==> src/rtl/vermibus_arbiter.sv <==
// Two-master, one-slave Vermibus arbiter: round-robin grant held until slave
// completion, with an optional bounded timeout that force-completes hung transfers.
module vermibus_arbiter #(
    parameter int unsigned TIMEOUT_CYCLES = 255
) (
    input  logic        clk,
    input  logic        reset,
    input  logic        m0_valid,
    input  logic [31:0] m0_address,
    input  logic [3:0]  m0_wstrobe,
    input  logic [31:0] m0_wdata,
    output logic        m0_ready,
    output logic [31:0] m0_rdata,
    input  logic        m1_valid,
    input  logic [31:0] m1_address,
    input  logic [3:0]  m1_wstrobe,
    input  logic [31:0] m1_wdata,
    output logic        m1_ready,
    output logic [31:0] m1_rdata,
    output logic        s_valid,
    output logic [31:0] s_address,
    output logic [3:0]  s_wstrobe,
    output logic [31:0] s_wdata,
    input  logic        s_ready,
    input  logic [31:0] s_rdata,
    output logic        timeout
);
    typedef enum logic [1:0] {IDLE, GRANT0, GRANT1, ABORT} state_t;

    localparam logic [15:0] TO_LIM = 16'(TIMEOUT_CYCLES);
    localparam bit          TO_EN  = (TIMEOUT_CYCLES != 0);

    state_t      state_q, state_d;
    logic        last_grant_q, last_grant_d;
    logic        abort_m_q, abort_m_d;
    logic [15:0] cnt_q, cnt_d;

    logic        in_grant, sel_m, sel_valid, done;
    logic [15:0] cnt_inc;

    assign in_grant  = (state_q == GRANT0) || (state_q == GRANT1);
    assign sel_m     = (state_q == GRANT1);
    assign sel_valid = sel_m ? m1_valid : m0_valid;
    assign done      = in_grant && sel_valid && s_ready;
    assign cnt_inc   = (cnt_q == 16'hFFFF) ? cnt_q : cnt_q + 16'd1;

    always_comb begin
        state_d      = state_q;
        last_grant_d = last_grant_q;
        abort_m_d    = abort_m_q;
        cnt_d        = cnt_q;
        case (state_q)
            IDLE: begin
                cnt_d = '0;
                if (m0_valid && m1_valid)
                    state_d = last_grant_q ? GRANT0 : GRANT1;
                else if (m0_valid)
                    state_d = GRANT0;
                else if (m1_valid)
                    state_d = GRANT1;
            end
            GRANT0, GRANT1: begin
                // A master dropping valid mid-grant is a protocol violation:
                // abandon quietly without touching fairness state.
                if (!sel_valid) begin
                    state_d = IDLE;
                end else if (done) begin
                    state_d      = IDLE;
                    last_grant_d = sel_m;
                end else begin
                    cnt_d = cnt_inc;
                    if (TO_EN && cnt_inc == TO_LIM) begin
                        state_d   = ABORT;
                        abort_m_d = sel_m;
                    end
                end
            end
            ABORT: begin
                state_d      = IDLE;
                last_grant_d = abort_m_q;
            end
            default: state_d = IDLE;
        endcase
    end

    always_ff @(posedge clk or negedge reset) begin
        if (!reset) begin
            state_q      <= IDLE;
            last_grant_q <= 1'b1;
            abort_m_q    <= 1'b0;
            cnt_q        <= '0;
        end else begin
            state_q      <= state_d;
            last_grant_q <= last_grant_d;
            abort_m_q    <= abort_m_d;
            cnt_q        <= cnt_d;
        end
    end

    always_comb begin
        s_valid   = 1'b0;
        s_address = '0;
        s_wstrobe = '0;
        s_wdata   = '0;
        m0_ready  = 1'b0;
        m1_ready  = 1'b0;
        m0_rdata  = '0;
        m1_rdata  = '0;
        timeout   = 1'b0;
        if (in_grant) begin
            s_valid   = sel_valid;
            s_address = sel_m ? m1_address : m0_address;
            s_wstrobe = sel_m ? m1_wstrobe : m0_wstrobe;
            s_wdata   = sel_m ? m1_wdata   : m0_wdata;
            if (sel_m) begin
                m1_ready = done;
                m1_rdata = s_rdata;
            end else begin
                m0_ready = done;
                m0_rdata = s_rdata;
            end
        end else if (state_q == ABORT) begin
            timeout  = 1'b1;
            m0_ready = !abort_m_q;
            m1_ready = abort_m_q;
        end
    end
endmodule
==> config.mk <==
export PLATFORM = ihp-sg13g2
export DESIGN_NAME = vermibus_arbiter
export DESIGN_NICKNAME = d
export VERILOG_FILES = /design/src/rtl/vermibus_arbiter.sv
export SDC_FILE = /design/constraint.sdc
export NUM_CORES = 1
export LEC_CHECK = 0
export ABC_AREA = 1
export BUFFER_PORTS_ARGS = -buffer_cell sg13g2_buf_2
export CAP_MARGIN = 15
export CORE_ASPECT_RATIO = 1.2
export CORE_MARGIN = 24
export CORE_UTILIZATION = 42
export DETAILED_ROUTE_END_ITERATION = 10
export PLACE_DENSITY = 0.95
export SLEW_MARGIN = 5
export SYNTH_ARGS = -nofsm -noshare
export SYNTH_HDL_FRONTEND = slang
export SYNTH_SLANG_ARGS = --single-unit
export TNS_END_PERCENT = 20
==> constraint.sdc <==
create_clock -name clk -period 4.6 [get_ports clk]
set_input_delay 1.15 -clock clk [delete_from_list [all_inputs] [get_ports clk]]
set_output_delay 1.15 -clock clk [all_outputs]
set_load 0.1 [all_outputs]
==> results of run 1 <==
synth_stat cells:
| cell type | instances |
|---|---|
| nor4_1 | 3 |
| nand2_1 | 106 |
| buf_4 | 1 |
| xnor2_1 | 9 |
| dfrbpq_1 | 20 |
| a21oi_1 | 7 |
| buf_8 | 1 |
| nand3b_1 | 1 |
| nand2b_1 | 2 |
| nor3_1 | 1 |
| nor2_1 | 75 |
| buf_2 | 1 |
| buf_16 | 1 |
| nor3_2 | 3 |
| nand2_2 | 31 |
| inv_1 | 120 |
| buf_1 | 24 |
| nand4_1 | 5 |
| nand3_1 | 3 |
| nor2b_1 | 1 |
| o21ai_1 | 76 |
final timing paths:
check	startpoint	to	slack [ns]
min reg2reg	abort_m_q$_DFFE_PN0P_	abort_m_q$_DFFE_PN0P_	0.31
max	m1_valid	m1_ready	1.54
max in group asynchronous	reset	cnt_q[10]$_DFFE_PN0P_	3.13
max reg2reg	cnt_q[0]$_DFFE_PN0P_	cnt_q[0]$_DFFE_PN0P_	2.29
min in group asynchronous	reset	cnt_q[6]$_DFFE_PN0P_	1.19
min	abort_m_q$_DFFE_PN0P_	abort_m_q$_DFFE_PN0P_	0.31
power groups by stage:
stage	Sequential (mW)	Clock, mW	Combinational [mW]
floorplan	0.268	0	1.74
global placement	0.274	0	2.24
detailed placement	0.275	0	2.27
CTS	0.272	0.0810	2.27
global route	0.274	0.0886	2.35
finish	0.272	0.0782	2.28
per-layer routing:
layer   GRT usage  up-vias  routed length (µm)
Metal3      0.230      236               11800
Metal1          -     2105                   -
Metal2      0.323     1911               10900
Metal5    0.00417        -                 307
Metal4     0.0175       16                1910
tightest hold or removal path, cell delays in order, from the launching register on:
cell and delay (ns):
dfrbpq_1 0.19, nor2_1 0.06, a21oi_1 0.03
sequential cells by signal, indices dropped and copies added (netlist names):
name	flops
state_q	2
cnt_q	16
abort_m_q	1
last_grant_q	1
per-stage QoR:
stage / cells / setup slack [ns] / utilization / instance area [µm²]
4_1_cts: 814 / 1.56 / 0.715 / 7520
3_3_place_gp: 809 / 1.61 / 0.708 / 7450
2_1_floorplan: 491 / 0.498 / - / 4650
5_1_grt: 814 / 1.49 / 0.715 / 7520
3_5_place_dp: 809 / 1.57 / 0.708 / 7450
6_report: 814 / 1.54 / 0.715 / 7520
logic make-up (layout without fill, tap and decap cells):
kind of cell    Yosys count  in the layout  share of synthesized area
compound gates           83             83                      0.162
xor+xnor                  9              9                     0.0281
buf+inv                 148            471                      0.198
flops                    20             20                      0.211
simple gates            231            231                      0.401
layout make-up:
class | instances | area, µm²
clock buffers | 5 | 72.6
fillers | 550 | 3000
inverters | 120 | 653
multi-input cells | 323 | 2750
flip-flops and latches | 20 | 980
repair buffers | 346 | 3070
==> run summary, run 1 <==
The run finished with clean final reports. The count of inserted tapcells was 0; the number of nets in the finished design was 989. TritonCTS built the clock tree. The total track usage was 0.140; the global-route wire length before repair was 34400 µm. The area enclosed by the die boundary is 0.0235 mm². The antenna diode count was 0. The slowest stage of the critical path is the buf_2 cell. Mean cell area of the mapped netlist: 9.46 µm².

Dividing the detail-routed wire length by the instance count gives 30.7 µm. The maximum fanout along the worst path came out at 3. On the final layout, the worst hold slack is 0.313 ns. The run gives 0.841 as the worst max-slew margin expressed relative to the limit. During I/O placement, the number of pins put on the boundary was 309. The final clock skew came out at 0.00248 ns. The later pin in the worst-skew pair is clocked with a latency of 0.19 ns. STA classifies the critical path startpoint as a primary input. The count of hold buffers inserted by post-cts repair is 0, and the area growth from synthesis to final layout is 61.9%.

The H-tree generated during clock tree synthesis spans 2 levels. Initial core utilization: 0.442. The min-delay analysis places its worst path in the category flip-flop to flip-flop. The number of warnings reported in the yosys synthesis log was 1. By startpoint and endpoint, the worst setup path is classified as primary input to primary output.

In the synthesized netlist, the number of instances is 491. Clock-pin slew was measured on the worst setup and hold paths at 0.04 ns. Buffering stage count on the worst path with inverters included: 3. Clock tree synthesis selected as its root buffer the cell buf_4. Data on the critical path arrives at its endpoint at 1.91 ns. The post-CTS setup buffer count is 0, and the number of buffer cells added on primary ports is 308. The critical path's most frequent cell is buf_2. The number of clock buffers added by TritonCTS is 5.

The clock drives 20 sinks. The share of total power consumed by net switching was 0.745; the required time of the critical path was 3.45 ns. The via count is 4268, and the total power density per cell area is 350 mW/mm².

After the first detailed-routing iteration, the DRC count stood at 357. The number of antenna violations at the first check in global routing is 0. Setup repair after global routing left no endpoint under its margin. The first-pass detailed-route iteration total came out at 5. Leaving out fill and tap cells, the most frequent cells in the layout are buf_2, inv_1, nand2_1, o21ai_1, nor2_1.

The area of the core came out at 0.0105 mm². No sink is reached through more buffers than the 2 on the longest clock path. The portion of total power attributed to the clock network was 0.030; the cell area after synthesis was 0.00465 mm². The residual overflow from global routing was 0. Counting distinct cell types in the post-synthesis netlist gives 21. Post-synthesis register bit count: 20. The family with the most delay on the worst path is buffers and inverters. The routed design could run at a clock period as short as 3.06 ns. The logs give 0 for the number of routed nets with antenna violations and 0 for the post-cts repair resize count. The cell depth of the worst min-delay path was 2; the top-area cell type share of the netlist area was 0.211. Overall die height: 163 µm. The tools report the detailed-placement wirelength estimate as 23200 µm. Walking the worst path, the cells encountered are buf_2 > inv_1 > o21ai_1 > a21oi_1 > nor2_1 > buf_2. The tools report the largest net degree at the start of global routing as 9.

The library cell used most frequently in the layout, excluding fill and tap cells, is buf_2. The logic depth of the worst path, buffers included is 6. The run gives 25000 µm as the total wirelength of the detailed-routed design. The number of max-fanout violations in the final report is 0. After synthesis, the cell types taking the most area are dfrbpq_1, nand2_1, o21ai_1. The tools report the leakage power total as 243 nW.

The ratio of routed vias to standard cells is 5.24, and the layout cell share with drive strength beyond 1 is 0.426. Overall power of the completed layout: 2.63 mW. On the worst path, the slowest cell contributes a delay of 0.25 ns.

The endpoint type of the worst setup path was a primary output. Part of the Yosys area used for sequential elements: 0.211. The final hold violation count is 0.

The initialized floorplan defines 29 standard-cell rows. After detailed routing, the number of remaining DRC violations is 0. The tools report the maximum vdd drop as 9.92 mV. The analysis attributes to net switching a power of 1.96 mW. The library cell occupying the most area in the post-synthesis netlist is dfrbpq_1. The sequential share of power was 0.103; the worst-margin pin slew was 0.398 ns. For the final routed database, the setup TNS stands at 0 ns. Routability-driven placement finished with a final weighted congestion of 0.835.

The net count after synthesis is 664, and the number of cells on the worst reg-to-reg path is 11. The max-slew violation count came out at 0. The horizontal die dimension is 144 µm, and the max-capacitance violation count is 0. Upper clock frequency limit: 326 MHz. The run gives 0.867 as the part of the total power dissipated in combinational logic. Design internal power: 0.670 mW. The final period utilization came out at 0.666. Setup violations remaining at the end of the flow were counted as 0. The tools report the number of global-route vias before repair as 3697.
Power figures use the tool's default switching activity.
==> inputs of run 2 (changes only) <==
Settings changed: CORE_UTILIZATION 42 to 39, PLACE_DENSITY 0.95 to 0.91.
Clock period 4.6 ns to 3.2 ns, I/O delays scaled along.
==> run summary, run 2 (synthesis gave the netlist of run 1 again) <==
The total power density per cell area is 497 mW/mm². The via count was 4120; the ratio of routed vias to standard cells was 5.06. For the worst-case clock buffer depth, the log shows 2. The logs give 0.412 for the initial core utilization and 0 for the max-capacitance violation count.

The cell depth of the worst min-delay path works out to 2. In the routed design, unresolved DRC markers number 0. Leaving out fill and tap cells, the most frequent cells in the layout are buf_2, inv_1, nand2_1, o21ai_1, nor2_1. Together, buffers and inverters on the worst path number 6. The area growth from synthesis to final layout was 61.9%; the final setup violation count was 0. After clock tree synthesis, the flow added hold-fix buffers numbering 0.

The final clock skew is 0.00170 ns. The internal portion of the total power is 0.964 mW. The run gives 0.031 as the portion of total power attributed to the clock network. The run gives 0 as the max-slew violation count.

Timing would allow up to 379 MHz. Entering global routing, the biggest net connects 9 pins. The register with the most flip-flops in the final layout is cnt_q. After detailed routing, the average wire length per cell comes to 28.1 µm. Clock-pin slew was measured on the worst setup and hold paths at 0.04 ns.

The logs give 0.0247 mm² for the area enclosed by the die boundary and 0.562 ns for the smallest setup slack after layout. Nature of the critical path startpoint: a flip-flop. The register with the most flip-flops in the layout has 16 of them.

In this run the count of I/O pins placed on the die edge is 309. The post-CTS setup buffer count is 0, and the worst-margin pin slew is 0.394 ns. Final period utilization: 0.824. The largest registers in the layout are cnt_q: 16 flops, state_q: 2 flops.

The part of the total power dissipated in combinational logic was 0.865; the share of total power consumed by net switching was 0.742. TritonCTS built the clock tree. The number of max-fanout violations in the final report was 0. Logic depth of the worst path, buffers included: 9.

Across the VDD grid, the largest voltage drop is 15.7 mV. At the end of routability-driven placement, the weighted congestion stood at 0.733. The global-route wire length before repair was 31300 µm. The total wirelength of the detailed-routed design was 22900 µm; the number of sinks driven by the clock tree was 20. The family with the most delay on the worst path is buffers and inverters. The number of cells on the worst reg-to-reg path works out to 11.

The worst setup path is of the flip-flop to primary output kind. The floorplan step defined a core boundary enclosing 0.0113 mm². For the number of global-route vias before repair, the log shows 3718.

The run finished with clean final reports. Summed over all nets, wire length on Metal3 after detailed routing comes to 10500 µm. The library cell used most frequently in the layout, excluding fill and tap cells, is buf_2.

The largest single stage delay on the critical path is 0.25 ns. The layout cell share with drive strength beyond 1 is 0.426, and the first-pass detailed-route iteration total is 5. The total clock buffers created by CTS is 5, and the number of antenna violations at the first check in global routing is 0.

From bottom edge to top edge, the die measures 168 µm. On the critical path, the stage with the largest delay is an instance of buf_2. The number of buffer cells added on primary ports was 308; the number of nets in the finished design was 989. The leakage power total was 283 nW; the detailed-placement wirelength estimate was 20900 µm. Setup repair after global routing left no endpoint under its margin. Residual overflow from global routing: 0. Summed over all nets, wire length on Metal4 after detailed routing comes to 1060 µm. CTS placed an instance of buf_4 at the clock tree root. Once the clock tree was built, the resizer swapped 0 gates to a different size. The number of rows created at floorplan was 30. In this run the worst path has a maximum fanout of 8. The worst max-slew margin expressed relative to the limit is 0.843, and the worst slack at placement is 0.755 ns. The reported net switching power is 2.78 mW. The class of the most critical hold timing path is flip-flop to flip-flop. The clock latency on the worst-skew pair came out at 0.19 ns. From left edge to right edge, the die measures 148 µm.

The total routed wire length on the Metal2 layer was 11300 µm. The data arrival time at the worst-slack endpoint is 1.84 ns, and the final hold violation count is 0. The count of inserted tapcells is 0. The endpoint type of the worst setup path is a primary output. The total track usage is 0.118, and the initial DRC count is 267. The routed design could run at a clock period as short as 2.64 ns. The H-tree generated during clock tree synthesis spans 2 levels. Across all hold checks on the routed design, the worst slack comes to 0.312 ns. Walking the worst path, the cells encountered are inv_1 > nor2_1 > buf_1 > buf_1 > buf_1 > buf_1 > nand2_1 > o21ai_1 > buf_2. The detail route stage leaves a number of antenna-violating nets equal to 0. Sequential share of power: 0.104. 0 antenna diodes ended up in the layout. The cell that appears most often on the critical path is buf_1. The run gives 2.40 ns as the required time of the critical path.
-- run 2: cell counts in the layout (fill, tap and decap cells not counted) --
Identical to the previous run, type by type.
-- run 2: layout make-up --
cell class	count	area, µm²
Sequential cell	20	980
Inverter	120	653
Multi-Input combinational cell	323	2750
Clock buffer	5	72.6
Fill cell	643	3740
Timing Repair Buffer	346	3070
-- run 2: through the flow --
| step | util | instances | total power [mW] | area (µm²) | setup TNS, ns |
|---|---|---|---|---|---|
| global route | 0.668 | 814 | 3.86 | 7520 | 0 |
| global placement | 0.661 | 809 | 3.58 | 7450 | 0 |
| finish | 0.668 | 814 | 3.74 | 7520 | 0 |
| CTS | 0.668 | 814 | 3.73 | 7520 | 0 |
| floorplan | - | 491 | 2.89 | 4650 | -0.372 |
| detailed placement | 0.661 | 809 | 3.61 | 7450 | 0 |
-- run 2: power groups by stage --
stage	Clock [mW]	Combinational [mW]	Sequential, mW
after floorplan	0	2.50	0.385
after global placement	0	3.19	0.392
after detailed placement	0	3.22	0.393
after CTS	0.117	3.23	0.389
after global routing	0.126	3.35	0.392
final	0.115	3.24	0.389
-- run 2: final timing paths --
check	from	endpoint	slack, ns
hold reg to reg	cnt_q[12]$_DFFE_PN0P_	cnt_q[12]$_DFFE_PN0P_	0.31
min in group asynchronous	reset	cnt_q[4]$_DFFE_PN0P_	0.86
max in group asynchronous	reset	cnt_q[12]$_DFFE_PN0P_	1.79
hold / removal	cnt_q[12]$_DFFE_PN0P_	cnt_q[12]$_DFFE_PN0P_	0.31
setup reg to reg	cnt_q[0]$_DFFE_PN0P_	cnt_q[0]$_DFFE_PN0P_	0.87
setup / recovery	state_q[1]$_DFFE_PN0P_	s_wdata[8]	0.56
-- run 2: per-layer routing --
layer / global-route usage / part of all wire / up-vias
Metal1: - / - / 2108
Metal2: 0.295 / 0.49 / 1851
Metal3: 0.188 / 0.46 / 159
Metal4: 0.00165 / 0.046 / 2
Metal5: 0 / 0.00031 / -
-- run 2: worst min-delay path: cells and delay by family, from the launching register on --
family           cells  cell delay (ns)
DFF                  1             0.19
and+or+nand+nor      2             0.08
==> inputs of run 3 (changes only) <==
Settings changed: CORE_UTILIZATION 39 to 35, PLACE_DENSITY 0.91 to 0.86.
Clock period 3.2 ns to 2.2 ns, I/O delays scaled along.
==> run summary, run 3 (synthesis gave the netlist of run 1 again) <==
The tool flagged a number of max-cap violations equal to 0. The logs give 0.098 for the sequential share of power and 2 for the H-tree depth reported by CTS. The tools report the root buffer cell as buf_4.

The tools report the number of global-route vias before repair as 3613. Number of max-fanout violations in the final report: 0. The run gives 0.00276 mm² as the area of combinational cells with multiple inputs.

The flow ran to the end, and the final reports show no timing, DRC or antenna violations. The logs give 0 for the final hold violation count and 0.027 for the portion of total power attributed to the clock network. For the total clock buffers created by CTS, the log shows 5. Timing would allow up to 488 MHz. The tree built by TritonCTS fans out to 20 sinks.

The clock passes through at most 2 buffers. Horizontal die dimension: 153 µm. The cell area after placement came out at 0.00816 mm². Summing all non-filler instances in the final layout gives an area of 0.00827 mm². The part of the total power dissipated in combinational logic is 0.875, and the share of total power consumed by net switching is 0.701. The internal portion of the total power is 1.73 mW. Leaving out fill and tap cells, the most frequent cell in the layout is buf_2. The detailed-placement wirelength estimate was 19400 µm; the total track usage was 0.102. Largest net degree at the start of global routing: 9. In this run the remaining antenna-violating nets after routing total 0. The largest registers in the layout are cnt_q: 16 flops, state_q: 2 flops.

In the layout the commonest cells are buf_2, inv_1, nand2_1, o21ai_1, nor2_1. The layout cell share with drive strength beyond 1 is 0.430, and the final clock skew is 0.00202 ns. For the worst-skew pair, the clock arrives at the later sink with an insertion delay of 0.18 ns.

The clock-pin slew of the registers on the worst-case setup and hold paths is 0.04 ns. Number of rows created at floorplan: 32. Data on the critical path is required at its endpoint by 1.65 ns. The tools report the count of hold buffers inserted by post-cts repair as 0. By startpoint and endpoint, the worst setup path is classified as flip-flop to primary output. The number of cells on the worst reg-to-reg path was 11. The repair_antennas step left the layout with diodes totalling 0. The number of buffer cells added on primary ports is 308, and the number of filler cells placed in the layout is 720. Nature of the critical path startpoint: a flip-flop. Residual overflow from global routing: 0. The final period utilization is 0.931. The final weighted congestion in routability-driven placement came out at 0.686.

The run gives 0.365 as the initial core utilization. TritonCTS built the clock tree. In this run the power spent charging and discharging nets is 4.06 mW. Along the worst path, the maximum fanout reaches 8.

In this run the power density over the cells is 700 mW/mm². Dividing the detail-routed via count by the number of cells gives 4.88. Final hold analysis gives a worst-case slack of 0.303 ns. The tools report the endpoint type of the worst setup path as a primary output. The logs give 980 µm² for the area of all sequential standard cells and 4 for the first-pass detailed-route iteration total. The cell depth of the worst min-delay path is 2.

Fraction of the core area covered by cells at the end of the flow: 0.650. The data arrival time at the worst-slack endpoint is 1.50 ns. The class of the most critical hold timing path is flip-flop to flip-flop. The floorplan step set the die height to 174 µm. The tools report the number of antenna violations at the first check in global routing as 0. cnt_q holds more flip-flops than any other register.

After detailed routing, the average wire length per cell comes to 26.1 µm. Wires add up to 21300 µm. The worst-case IR drop observed on VDD is 13.2 mV.

The floorplan step defined a core boundary enclosing 0.0127 mm². The initial DRC count is 224, and the area growth from synthesis to final layout is 78.0%. The tools report the final sum of negative setup slack as 0 ns. For this run, the post-layout net count is 993.

The count of unresolved DRC violations after routing is 0. For this design the top-level I/O count stands at 309. Post-CTS setup buffer count: 0. The run gives 0.0267 mm² as the area enclosed by the die boundary.

The worst max-slew margin expressed relative to the limit came out at 0.892. The worst-margin pin slew is 0.271 ns. Subtracting the final worst setup slack from the clock period gives 2.05 ns.

The first global-routing pass estimated 29400 µm of wire. The register with the most flip-flops in the layout has 16 of them. The max-slew violation count is 0. Final setup violation count: 0. The flow inserted 0 tap cells. Across all layers, the routed design uses 3995 vias. The leakage power total was 349 nW.
-- run 3: cell count changes in the layout (fill, tap and decap cells not counted), moves of 3 or more --
cell and change:
buf_16 +18, buf_1 +3, buf_4 +7, buf_2 -24
-- run 3: worst paths after layout --
| check | start | to | slack, ns |
|---|---|---|---|
| worst max-delay path | state_q[1]$_DFFE_PN0P_ | s_address[3] | 0.15 |
| worst min-delay path | last_grant_q$_DFFE_PN1P_ | last_grant_q$_DFFE_PN1P_ | 0.30 |
| worst max register to register | cnt_q[0]$_DFFE_PN0P_ | cnt_q[7]$_DFFE_PN0P_ | 0.33 |
| worst min register to register | last_grant_q$_DFFE_PN1P_ | last_grant_q$_DFFE_PN1P_ | 0.30 |
| max in group asynchronous | reset | state_q[0]$_DFFE_PN0P_ | 1.30 |
| min in group asynchronous | reset | cnt_q[13]$_DFFE_PN0P_ | 0.61 |
-- run 3: final cells by class --
type / instances / share of cell area
Clock buffer: 5 / 0.00878
Timing Repair Buffer: 350 / 0.459
Sequential cell: 20 / 0.118
Multi-Input combinational cell: 323 / 0.334
Inverter: 120 / 0.0805
-- run 3: metrics by stage --
stage	instances	worst slack, ns	total power [mW]
finish	818	0.152	5.79
global route	818	-0.00106	5.98
CTS	818	0.119	5.76
detailed placement	813	0.333	5.59
global placement	813	0.382	5.56
floorplan	491	-0.361	4.21
-- run 3: critical path, stage by stage, from the launching register on --
cell	delay (ns)
dfrbpq_1	0.23
inv_1	0.07
nor2_1	0.14
buf_1	0.19
buf_1	0.14
buf_1	0.17
nand2_1	0.08
o21ai_1	0.05
buf_2	0.24
-- run 3: timing repair --
action                                 in CTS  in global routing
setup endpoints to repair                   0                  7
endpoints found under the hold margin       0                  0
gates resized for setup                     0                  7
-- run 3: metal layers --
layer | part of all wire | wire (µm) | vias to the layer above | GRT usage
Metal5 | 0 | 0 | - | 0
Metal4 | 0.024 | 521 | 0 | 0
Metal3 | 0.46 | 9900 | 87 | 0.166
Metal2 | 0.51 | 10900 | 1794 | 0.250
Metal1 | - | - | 2114 | -
-- run 3: power groups by stage --
stage               Sequential, mW  Combinational (mW)  Clock, mW
global route                 0.567                5.24      0.178
detailed placement           0.570                5.02          0
floorplan                    0.560                3.65          0
global placement             0.568                5.00          0
CTS                          0.564                5.03      0.164
finish                       0.564                5.06      0.158
